`config.mk`:
```
export PLATFORM = ihp-sg13g2
export DESIGN_NAME = uart_fifo_param
export DESIGN_NICKNAME = d
export VERILOG_FILES = /design/src/rtl/uart_fifo_pkg.sv /design/src/rtl/uart_fifo_sdpram.sv /design/src/rtl/uart_fifo_param.sv
export SDC_FILE = /design/constraint.sdc
export NUM_CORES = 1
export LEC_CHECK = 0
export ABC_AREA = 1
export BUFFER_PORTS_ARGS = -buffer_cell sg13g2_buf_1
export CAP_MARGIN = 20
export CORE_ASPECT_RATIO = 0.8
export CORE_MARGIN = 20
export CORE_UTILIZATION = 45
export DETAILED_ROUTE_END_ITERATION = 8
export HOLD_SLACK_MARGIN = 0.12
export SLEW_MARGIN = 10
export SYNTH_ARGS = -nofsm -noshare
export SYNTH_HDL_FRONTEND = slang
export SYNTH_HIERARCHICAL = 1
export SYNTH_SLANG_ARGS = --single-unit
```
`constraint.sdc`:
```
create_clock -name CLK -period 1.5 [get_ports CLK]
set_clock_uncertainty 0.05 [all_clocks]
set_input_delay 0.375 -clock CLK [delete_from_list [all_inputs] [get_ports CLK]]
set_output_delay 0.375 -clock CLK [all_outputs]
set_load 0.02 [all_outputs]
```
`src/rtl/uart_fifo_pkg.sv`:
```
// Shared definitions for the parametrised UART FIFO.
// Contents:
//   FIFO_DEPTH_MAX            largest supported DEPTH
//   clog2()                   constant ceiling-log2 for elaboration checks
//   UART_FIFO_ASSERT_POW2     elaboration check: DEPTH is a power of 2
//   UART_FIFO_ASSERT_AW       elaboration check: AW == clog2(DEPTH)
`ifndef UART_FIFO_PKG_SV
`define UART_FIFO_PKG_SV

`define UART_FIFO_ASSERT_POW2(d) \
  if (((d) & ((d) - 1)) != 0) begin : g_depth_not_pow2 \
    $error("uart_fifo: DEPTH must be a power of 2"); \
  end

`define UART_FIFO_ASSERT_AW(d, aw) \
  if ((aw) != uart_fifo_pkg::clog2(d)) begin : g_aw_mismatch \
    $error("uart_fifo: AW must equal clog2(DEPTH)"); \
  end

`endif

package uart_fifo_pkg;

  localparam int unsigned FIFO_DEPTH_MAX = 1024;

  function automatic int unsigned clog2(input int unsigned v);
    int unsigned r;
    r = 0;
    for (int unsigned i = 0; i < 32; i++) begin
      if ((32'd1 << i) < v) r = i + 1;
    end
    return r;
  endfunction

endpackage

```
`src/rtl/uart_fifo_sdpram.sv`:
```
// Simple dual-port WIDTH x DEPTH storage array for the UART FIFO.
// Ports:
//   clk             write clock (and read clock when registered)
//   rst_n           async active-low reset of the registered read output
//   clr             synchronous clear of the registered read output
//   wr_en/wr_addr/din   write port
//   rd_en/rd_addr       read port
//   dout            read data: registered (FWFT=0) or combinational (FWFT=1)
module uart_fifo_sdpram #(
  parameter int unsigned WIDTH = 8,
  parameter int unsigned DEPTH = 128,
  parameter int unsigned AW    = 7,
  parameter int unsigned FWFT  = 0
) (
  input  logic             clk,
  input  logic             rst_n,
  input  logic             clr,
  input  logic             wr_en,
  input  logic [AW-1:0]    wr_addr,
  input  logic [WIDTH-1:0] din,
  input  logic             rd_en,
  input  logic [AW-1:0]    rd_addr,
  output logic [WIDTH-1:0] dout
);

  logic [WIDTH-1:0] mem [DEPTH];

  // No reset on the array so it maps onto block RAM.
  always_ff @(posedge clk) begin
    if (wr_en) mem[wr_addr] <= din;
  end

  if (FWFT != 0) begin : g_comb_rd
    logic unused_rd_ctl;
    assign unused_rd_ctl = ^{rst_n, clr, rd_en};
    assign dout = mem[rd_addr];
  end else begin : g_reg_rd
    // Read-before-write: a read of the address being written returns the old word.
    always_ff @(posedge clk or negedge rst_n) begin
      if (!rst_n)     dout <= '0;
      else if (clr)   dout <= '0;
      else if (rd_en) dout <= mem[rd_addr];
    end
  end

endmodule

```
`src/rtl/uart_fifo_param.sv`:
```
// Parametrised synchronous FIFO for the UART TX/RX data paths.
// Ports:
//   CLK, RESET        clock (rising edge), async active-low reset
//   WRB, DIN          active-low write strobe and write data
//   RDB, DOUT         active-low read strobe and read data
//   FLUSH, CLR_ERR    synchronous clear of contents / of sticky errors
//   THRESH, GEQTH     programmable level and COUNT >= THRESH flag
//   FULL, EMPTY, AFULL, AEMPTY, COUNT   fill status
//   OVERFLOW, UNDERFLOW                 sticky error flags
module uart_fifo_param
  import uart_fifo_pkg::*;
#(
  parameter int unsigned WIDTH         = 8,
  parameter int unsigned DEPTH         = 128,
  parameter int unsigned AW            = 7,
  parameter int unsigned AFULL_MARGIN  = 2,
  parameter int unsigned AEMPTY_MARGIN = 2,
  parameter int unsigned FWFT          = 0
) (
  input  logic             CLK,
  input  logic             RESET,
  input  logic             WRB,
  input  logic             RDB,
  input  logic [WIDTH-1:0] DIN,
  input  logic             FLUSH,
  input  logic             CLR_ERR,
  input  logic [AW:0]      THRESH,
  output logic [WIDTH-1:0] DOUT,
  output logic             FULL,
  output logic             EMPTY,
  output logic             AFULL,
  output logic             AEMPTY,
  output logic             GEQTH,
  output logic [AW:0]      COUNT,
  output logic             OVERFLOW,
  output logic             UNDERFLOW
);

  `UART_FIFO_ASSERT_POW2(DEPTH)
  `UART_FIFO_ASSERT_AW(DEPTH, AW)

  if (DEPTH < 4 || DEPTH > FIFO_DEPTH_MAX) begin : g_depth_range
    $error("uart_fifo: DEPTH out of range");
  end
  if (WIDTH < 1 || WIDTH > 32) begin : g_width_range
    $error("uart_fifo: WIDTH out of range");
  end

  localparam logic [AW:0] DEPTH_LVL  = (AW+1)'(DEPTH);
  localparam logic [AW:0] AFULL_LVL  = (AW+1)'(DEPTH - AFULL_MARGIN);
  localparam logic [AW:0] AEMPTY_LVL = (AW+1)'(AEMPTY_MARGIN);

  logic [AW-1:0] wr_ptr;
  logic [AW-1:0] rd_ptr;
  logic [AW:0]   count;
  logic          wr_ok;
  logic          rd_ok;
  logic          wr_en;
  logic          rd_en;
  logic          ovf_set;
  logic          unf_set;

  assign wr_ok   = ~WRB & (~FULL | ~RDB);
  assign rd_ok   = ~RDB & ~EMPTY;
  assign wr_en   = wr_ok & ~FLUSH;
  assign rd_en   = rd_ok & ~FLUSH;
  assign ovf_set = ~WRB & FULL & RDB;
  assign unf_set = ~RDB & EMPTY;

  always_ff @(posedge CLK or negedge RESET) begin
    if (!RESET) begin
      wr_ptr <= '0;
      rd_ptr <= '0;
      count  <= '0;
    end else if (FLUSH) begin
      wr_ptr <= '0;
      rd_ptr <= '0;
      count  <= '0;
    end else begin
      if (wr_en) wr_ptr <= wr_ptr + 1'b1;
      if (rd_en) rd_ptr <= rd_ptr + 1'b1;
      case ({wr_en, rd_en})
        2'b10:   count <= count + 1'b1;
        2'b01:   count <= count - 1'b1;
        default: count <= count;
      endcase
    end
  end

  // FLUSH beats a new error, which beats CLR_ERR.
  always_ff @(posedge CLK or negedge RESET) begin
    if (!RESET) begin
      OVERFLOW  <= 1'b0;
      UNDERFLOW <= 1'b0;
    end else if (FLUSH) begin
      OVERFLOW  <= 1'b0;
      UNDERFLOW <= 1'b0;
    end else begin
      if (ovf_set)      OVERFLOW  <= 1'b1;
      else if (CLR_ERR) OVERFLOW  <= 1'b0;
      if (unf_set)      UNDERFLOW <= 1'b1;
      else if (CLR_ERR) UNDERFLOW <= 1'b0;
    end
  end

  assign COUNT  = count;
  assign FULL   = (count == DEPTH_LVL);
  assign EMPTY  = (count == '0);
  assign AFULL  = (count >= AFULL_LVL);
  assign AEMPTY = (count <= AEMPTY_LVL);
  assign GEQTH  = (count >= THRESH);

  uart_fifo_sdpram #(
    .WIDTH (WIDTH),
    .DEPTH (DEPTH),
    .AW    (AW),
    .FWFT  (FWFT)
  ) u_ram (
    .clk     (CLK),
    .rst_n   (RESET),
    .clr     (FLUSH),
    .wr_en   (wr_en),
    .wr_addr (wr_ptr),
    .din     (DIN),
    .rd_en   (rd_en),
    .rd_addr (rd_ptr),
    .dout    (DOUT)
  );

endmodule

```
; After elaboration in Yosys (flattened, before gate mapping)
; Memories as Yosys holds them, arrays and structs flattened.
; Cells that the tools add are included.
[totals]
n_memories = 1
register_bits = 32
output_inout_bits = 23
in_bits = 22
mem_bits_rw = 1024
wordCells = 51
[memory_table]
columns = memory, words, width, read_ports, rd_clocked_by_memory_dff, write_ports, line_no
row1 = u_ram.mem, 128, 8, 1, 0, 1, uart_fifo_sdpram.sv:26  ; logic [WIDTH-1:0] mem [DEPTH];
[op_classes]
n_mux = 15
add_sub_neg = 4
bitwise_logic = 13
eq_ne = 3
n_reduce_logical = 6
order_cmp = 3
[ops]
columns = op, n
row1 = $mux 7, 4
row2 = $mux 8, 3
row3 = $pmux 8 s2, 1
row4 = $add 7x1->7 const B, 2
row5 = $reduce_bool 3->1, 3
row6 = $add 8x1->8 const B, 1
row7 = $eq 8x8->1 const B, 1
row8 = $ge 8x7->1 const B, 1
row9 = $ge 8x8->1, 1
row10 = $le 8x2->1 const B, 1
row11 = $logic_not 8->1, 1
row12 = $sub 8x1->8 const B, 1
row13 = $and 1x1->1, 7
row14 = $mux 1, 7
row15 = $not 1->1, 5
row16 = $reduce_bool 2->1, 2
row17 = $eq 2x1->1 const B, 1
row18 = $eq 2x2->1 const B, 1
row19 = $or 1x1->1, 1

; Logic depth before layout (Yosys ltp)
[depth]
word_depth = 8
mapped_depth = 18
depth_no_buf = 18

; Modules after synthesis
; Netlist, hierarchy kept.
[by_module_without_submodules]
columns = module, cells_each, seq_area_each_um2, area_each_um2, n_inst
row1 = uart_fifo_sdpram, 6164, 50556.4, 97397.0, 1
row2 = uart_fifo_param, 193, 1175.7, 2645.2, 1

; Least setup slack after synthesis
; OpenSTA, ideal clock, no wires.
[synth_path]
path_type = flip-flop to flip-flop
start = reg count[3] (netlist: COUNT[3])
end = mem u_ram.mem[72][5]
n_path_buf = 4
path_stages_with_launch = 16
synth_period_minus_slack_ps = 1768
arrival_time_ps = 1590
required_ps = 1322
setup_time_ps = 128
setup_slack_ps = -268
cell_sequence = dfrbpq_1 -> inv_2 -> nand2_2 -> nor4_1 -> nand2_1 -> inv_1 -> nor3_2 -> nand2b_1 -> nor3_1 -> buf_2 -> buf_8 -> nand2_1 -> buf_4 -> buf_4 -> nand2_1 -> o21ai_1
[synth_between]
elab_chain_len = 7
[synth_rtl]
columns = item, line_no
row1 = start: declaration, uart_fifo_param.sv:55  ; logic [AW:0] count;
row2 = start signal: assignment, uart_fifo_param.sv:83  ; 2'b10: count <= count + 1'b1;
row3 = start signal: assignment, uart_fifo_param.sv:84  ; 2'b01: count <= count - 1'b1;
row4 = start signal: assignment, uart_fifo_param.sv:85  ; default: count <= count;
row5 = $eq 8x8->1, uart_fifo_param.sv:107  ; assign FULL = (count == DEPTH_LVL);
row6 = named net FULL, uart_fifo_param.sv:29  ; output logic FULL,
row7 = $not 1->1, uart_fifo_param.sv:63  ; assign wr_ok = ~WRB & (~FULL | ~RDB);
row8 = $or 1x1->1, uart_fifo_param.sv:63
row9 = $and 1x1->1, uart_fifo_param.sv:63
row10 = $and 1x1->1, uart_fifo_param.sv:65  ; assign wr_en = wr_ok & ~FLUSH;
row11 = named net wr_en, uart_fifo_param.sv:58  ; logic wr_en;
row12 = $mux 1, uart_fifo_sdpram.sv:30  ; if (wr_en) mem[wr_addr] <= din;
row13 = $mux 1 (implied by the code), uart_fifo_sdpram.sv:30
row14 = end: declaration, uart_fifo_sdpram.sv:26
; The timed path passes the listed nets, and every way through them passes these cells.

; Final worst setup path
[layout_path]
start = reg count[5] (netlist: COUNT[5])
end = reg count[6] (netlist: COUNT[6])
[layout_between]
elab_chain_len = 8
elab_cells_between_ends = 16
cone_classes = 2 x add/sub / 3 x eq/ne / 2 x mux / 7 x bitwise / 2 x reduce/logical
[layout_rtl]
columns = item, line_no
row1 = $eq 8x8->1, uart_fifo_param.sv:107
row2 = $not 1->1, uart_fifo_param.sv:63
row3 = $or 1x1->1, uart_fifo_param.sv:63
row4 = $and 1x1->1, uart_fifo_param.sv:63
row5 = $and 1x1->1, uart_fifo_param.sv:65
row6 = $eq 2x1->1 / $eq 2x2->1 (equally long branches), uart_fifo_param.sv:82  ; case ({wr_en, rd_en})
row7 = $pmux 8 s2, uart_fifo_param.sv:82
row8 = $mux 8, uart_fifo_param.sv:75  ; end else if (FLUSH) begin
; Parallel ways exist; a longest one is shown, timed or not.
; A chain may end at the register's enable or synchronous reset.

==> qor.yml <==
port_buffers: 44
path_max_fanout: 2
path_class: "reg -> reg"
p_sw_mw: 15.2
antennaDiodeCount: 0
taps: 0
dr_wl_metal3_um: 109000
drc_errors: 0
synth_comb_area_leader: "simple AND/OR/NAND/NOR gates"
p_leak_nw: 6620
synth_mux_area_share_pct: 0
overflow: 0
hold_viol: 0
cts_buffer_depth: 4
drtAntennaViolNets: 0
initial_utilization_pct: 45.7
n_fill_cell: 11491
period_needed_ns: 1.85
top_level_ports: 45
reg2reg_setup_slack_ns: -0.35
seq_power_share_pct: 50.9
cp.arrival_ns: 2.09
grt_use_total_pct: 10.9
status: "finished with violations"
nets: 8342
combPwrFrac_pct: 14.1
violations: "fanout limit, setup timing"
r2r-end: "COUNT[6]"
p_sw_share_pct: 19.8
synth-xor-area-share_pct: 0.102
power_mw: 76.9
final_util_pct: 58.4
synth-compound-area-share_pct: 11.6
first_pass_iters: 5
tightestPinTransition_ns: 0.370
wl_per_cell_um: 27.6
rows: 110
min_path_cells: 4
p_int_mw: 61.6
setup_viol: 1049
grt_first_pass_wirelength_um: 339000
wl_metal2_um: 113000
cp-endpoint: "COUNT[6]"
hold_class: "in -> reg"
multiInputGateArea_um2: 38100
path_clk_slew_ns: 0.02
syn_inst: 6357
cp-end-kind: "flip-flop"
core_um2: 219000
slew_headroom_pct: 85.2
synthSimpleGateAreaFrac_pct: 25.3
regArea_um2: 51800
clk_latency_ns: 0.43
max_freq_mhz: 540
drv_cap: 0
rr_worst_depth: 20
vias: 47388
ys_ff_latch: 1056
grt_max_degree: 17
syn_to_final_growth_pct: 27.7
place_hpwl_um: 172000
drive_above_1_share_pct: 16.7
drt_iter0_drc: 2413
cp-start-kind: "flip-flop"
syn_area_um2: 100000
drv_fanout: 1
finalWirelength_um: 230000
vias_per_cell: 5.69
place_area_um2: 113000
rsz0062_at_grt: "true"
yosys_warnings: 4
final_cell_area_um2: 128000
ir_worst_vdd_mv: 24.8
cts_tree: "done"
root_buffer: "buf_16"
syn_area_per_cell_um2: 15.7
htreeDepth: 5
die_w_um: 567
pwr_density_cell_nw_per_um2: 602
cts_buffers: 181
cp.required_ns: 1.74
pwr-share-clk_pct: 35.0
antenna_found_initial: 0
grt_pass1_vias: 47592
die_y_um: 462
startpoint: "COUNT[5]"
slew_viol_final: 0
wl_metal4_um: 7230
fin_ws_ns: -0.351
yosysSeqAreaShare_pct: 51.7
ys_types: 31
finalCritPeriodShare_pct: 123
r2r_start: "COUNT[5]"
dieArea_um2: 262000
cts.sinks: 1056
place_congestion: 0.482
[worst min-delay path by stage]
stage                     start          endpoint
2_1_floorplan  u_ram/mem[25][1]  u_ram/mem[25][1]
3_3_place_gp   u_ram/mem[76][6]  u_ram/mem[76][6]
3_5_place_dp   u_ram/mem[32][3]  u_ram/mem[32][3]
4_1_cts                  DIN[2]  u_ram/mem[23][2]
5_1_grt                     WRB          OVERFLOW
6_report                    WRB          OVERFLOW
[cell families after synthesis]
family | after synthesis
buffers and inverters | 883
AO/OA/AOI/OAI | 1277
other | 1
AND/OR/NAND/NOR | 3133
flip-flops | 1056
XOR/XNOR | 7
[metal layers]
layer | GRT usage, % | up-vias | part of all wire, %
Metal1 | - | 24485 | -
Metal2 | 24.3 | 21792 | 49
Metal3 | 19.3 | 1096 | 47
Metal4 | 0.263 | 15 | 3.1
Metal5 | 0 | - | 0.070
[metrics by stage]
| step | TNS (ns) | hold WS (ns) | setup WS (ns) | std cells |
|---|---|---|---|---|
| 2_1_floorplan | -18.61 | 0.214 | -0.0538 | 7380 |
| 3_3_place_gp | -267.25 | 0.224 | -0.484 | 8020 |
| 3_5_place_dp | -298.95 | 0.227 | -0.763 | 8024 |
| 4_1_cts | -208.99 | 0.141 | -0.460 | 8249 |
| 5_1_grt | -352.50 | 0.154 | -0.525 | 8322 |
| 6_report | -211.22 | 0.220 | -0.351 | 8322 |
[final cells by class]
| class | instances | area share (%) |
|---|---|---|
| Multi-Input combinational cell | 4417 | 29.8 |
| Tie cell | 1024 | 5.82 |
| Inverter | 239 | 1.11 |
| Clock buffer | 185 | 6.57 |
| Sequential cell | 1056 | 40.5 |
| Timing Repair Buffer | 1401 | 16.2 |
[synth_stat cells]
cell / instances / area share, %
buf_2: 55 / 0.50
inv_1: 231 / 1.3
a22oi_1: 4 / 0.043
nand4_1: 2 / 0.022
xor2_1: 2 / 0.029
nor3_1: 51 / 0.46
buf_16: 18 / 0.82
inv_4: 2 / 0.022
nand2_1: 1727 / 13
inv_2: 5 / 0.036
and2_1: 1 / 0.0091
a21oi_1: 142 / 1.3
tiehi: 1 / 0.0073
buf_8: 136 / 3.2
nand2_2: 10 / 0.11
nor4_1: 1 / 0.011
a21o_1: 4 / 0.051
nand3_1: 682 / 6.2
o21ai_1: 1127 / 10
nor2b_1: 12 / 0.11
xnor2_1: 5 / 0.073
nor2_1: 189 / 1.4
nor2_2: 3 / 0.033
nor3_2: 1 / 0.016
buf_4: 312 / 4.5
nand3b_1: 89 / 1.1
inv_8: 1 / 0.018
nand2b_1: 362 / 3.3
buf_1: 123 / 0.89
nor2b_2: 3 / 0.038
dfrbpq_1: 1056 / 52
[worst max-delay path, stage by stage (launching register included)]
cell and delay [ns]:
dfrbpq_2 0.18, nor2_2 0.09, buf_1 0.09, buf_1 0.07, buf_1 0.08, buf_1 0.07
buf_1 0.06, buf_1 0.06, buf_1 0.06, buf_1 0.07, buf_1 0.07, buf_1 0.07
buf_1 0.07, buf_1 0.06, buf_1 0.06, buf_1 0.06, a21o_1 0.10, o21ai_1 0.07
o21ai_1 0.11, a21o_1 0.10, o21ai_1 0.06
[registers in the layout, indices dropped and copies added (netlist names)]
signal	count
UNDERFLOW	1
u_ram/mem	1024
rd_ptr	7
u_ram/dout	8
OVERFLOW	1
wr_ptr	7
COUNT	8
[power by group through the flow]
stage | Clock [mW] | Combinational (mW) | Sequential (mW)
final | 26.9 | 10.8 | 39.1
after CTS | 27.0 | 9.47 | 39.1
after floorplan | 0 | 5.54 | 39.5
after global routing | 28.1 | 11.7 | 39.2
after detailed placement | 0 | 8.97 | 39.4
after global placement | 0 | 8.88 | 39.4
[repair_timing]
item / in CTS / in global routing
gates resized for setup: 311 / 458
setup endpoints to repair: 1054 / 1057
hold buffers: 1 / 0
pin swaps: 84 / 142
setup buffers: 51 / 89
endpoints found under the hold margin: 2 / 0
[layout by cell type (no fill, tap or decap), types with 11 or more instances in the layout]
cell | Yosys | layout
nor2_2 | 3 | 11
o21ai_1 | 1127 | 1127
nor3_1 | 51 | 36
nand3_1 | 682 | 682
nand3b_1 | 89 | 89
inv_1 | 231 | 221
inv_2 | 5 | 11
buf_2 | 55 | 249
nand2_1 | 1727 | 1482
tiehi | 1 | 1024
buf_8 | 136 | 330
buf_1 | 123 | 519
nand2_2 | 10 | 255
nor2b_1 | 12 | 11
buf_16 | 18 | 265
nor2_1 | 189 | 181
nand2b_1 | 362 | 361
nor3_2 | 1 | 16
a21oi_1 | 142 | 134
dfrbpq_1 | 1056 | 1046
buf_4 | 312 | 222
No activity file was read; power rests on OpenSTA's default activity.
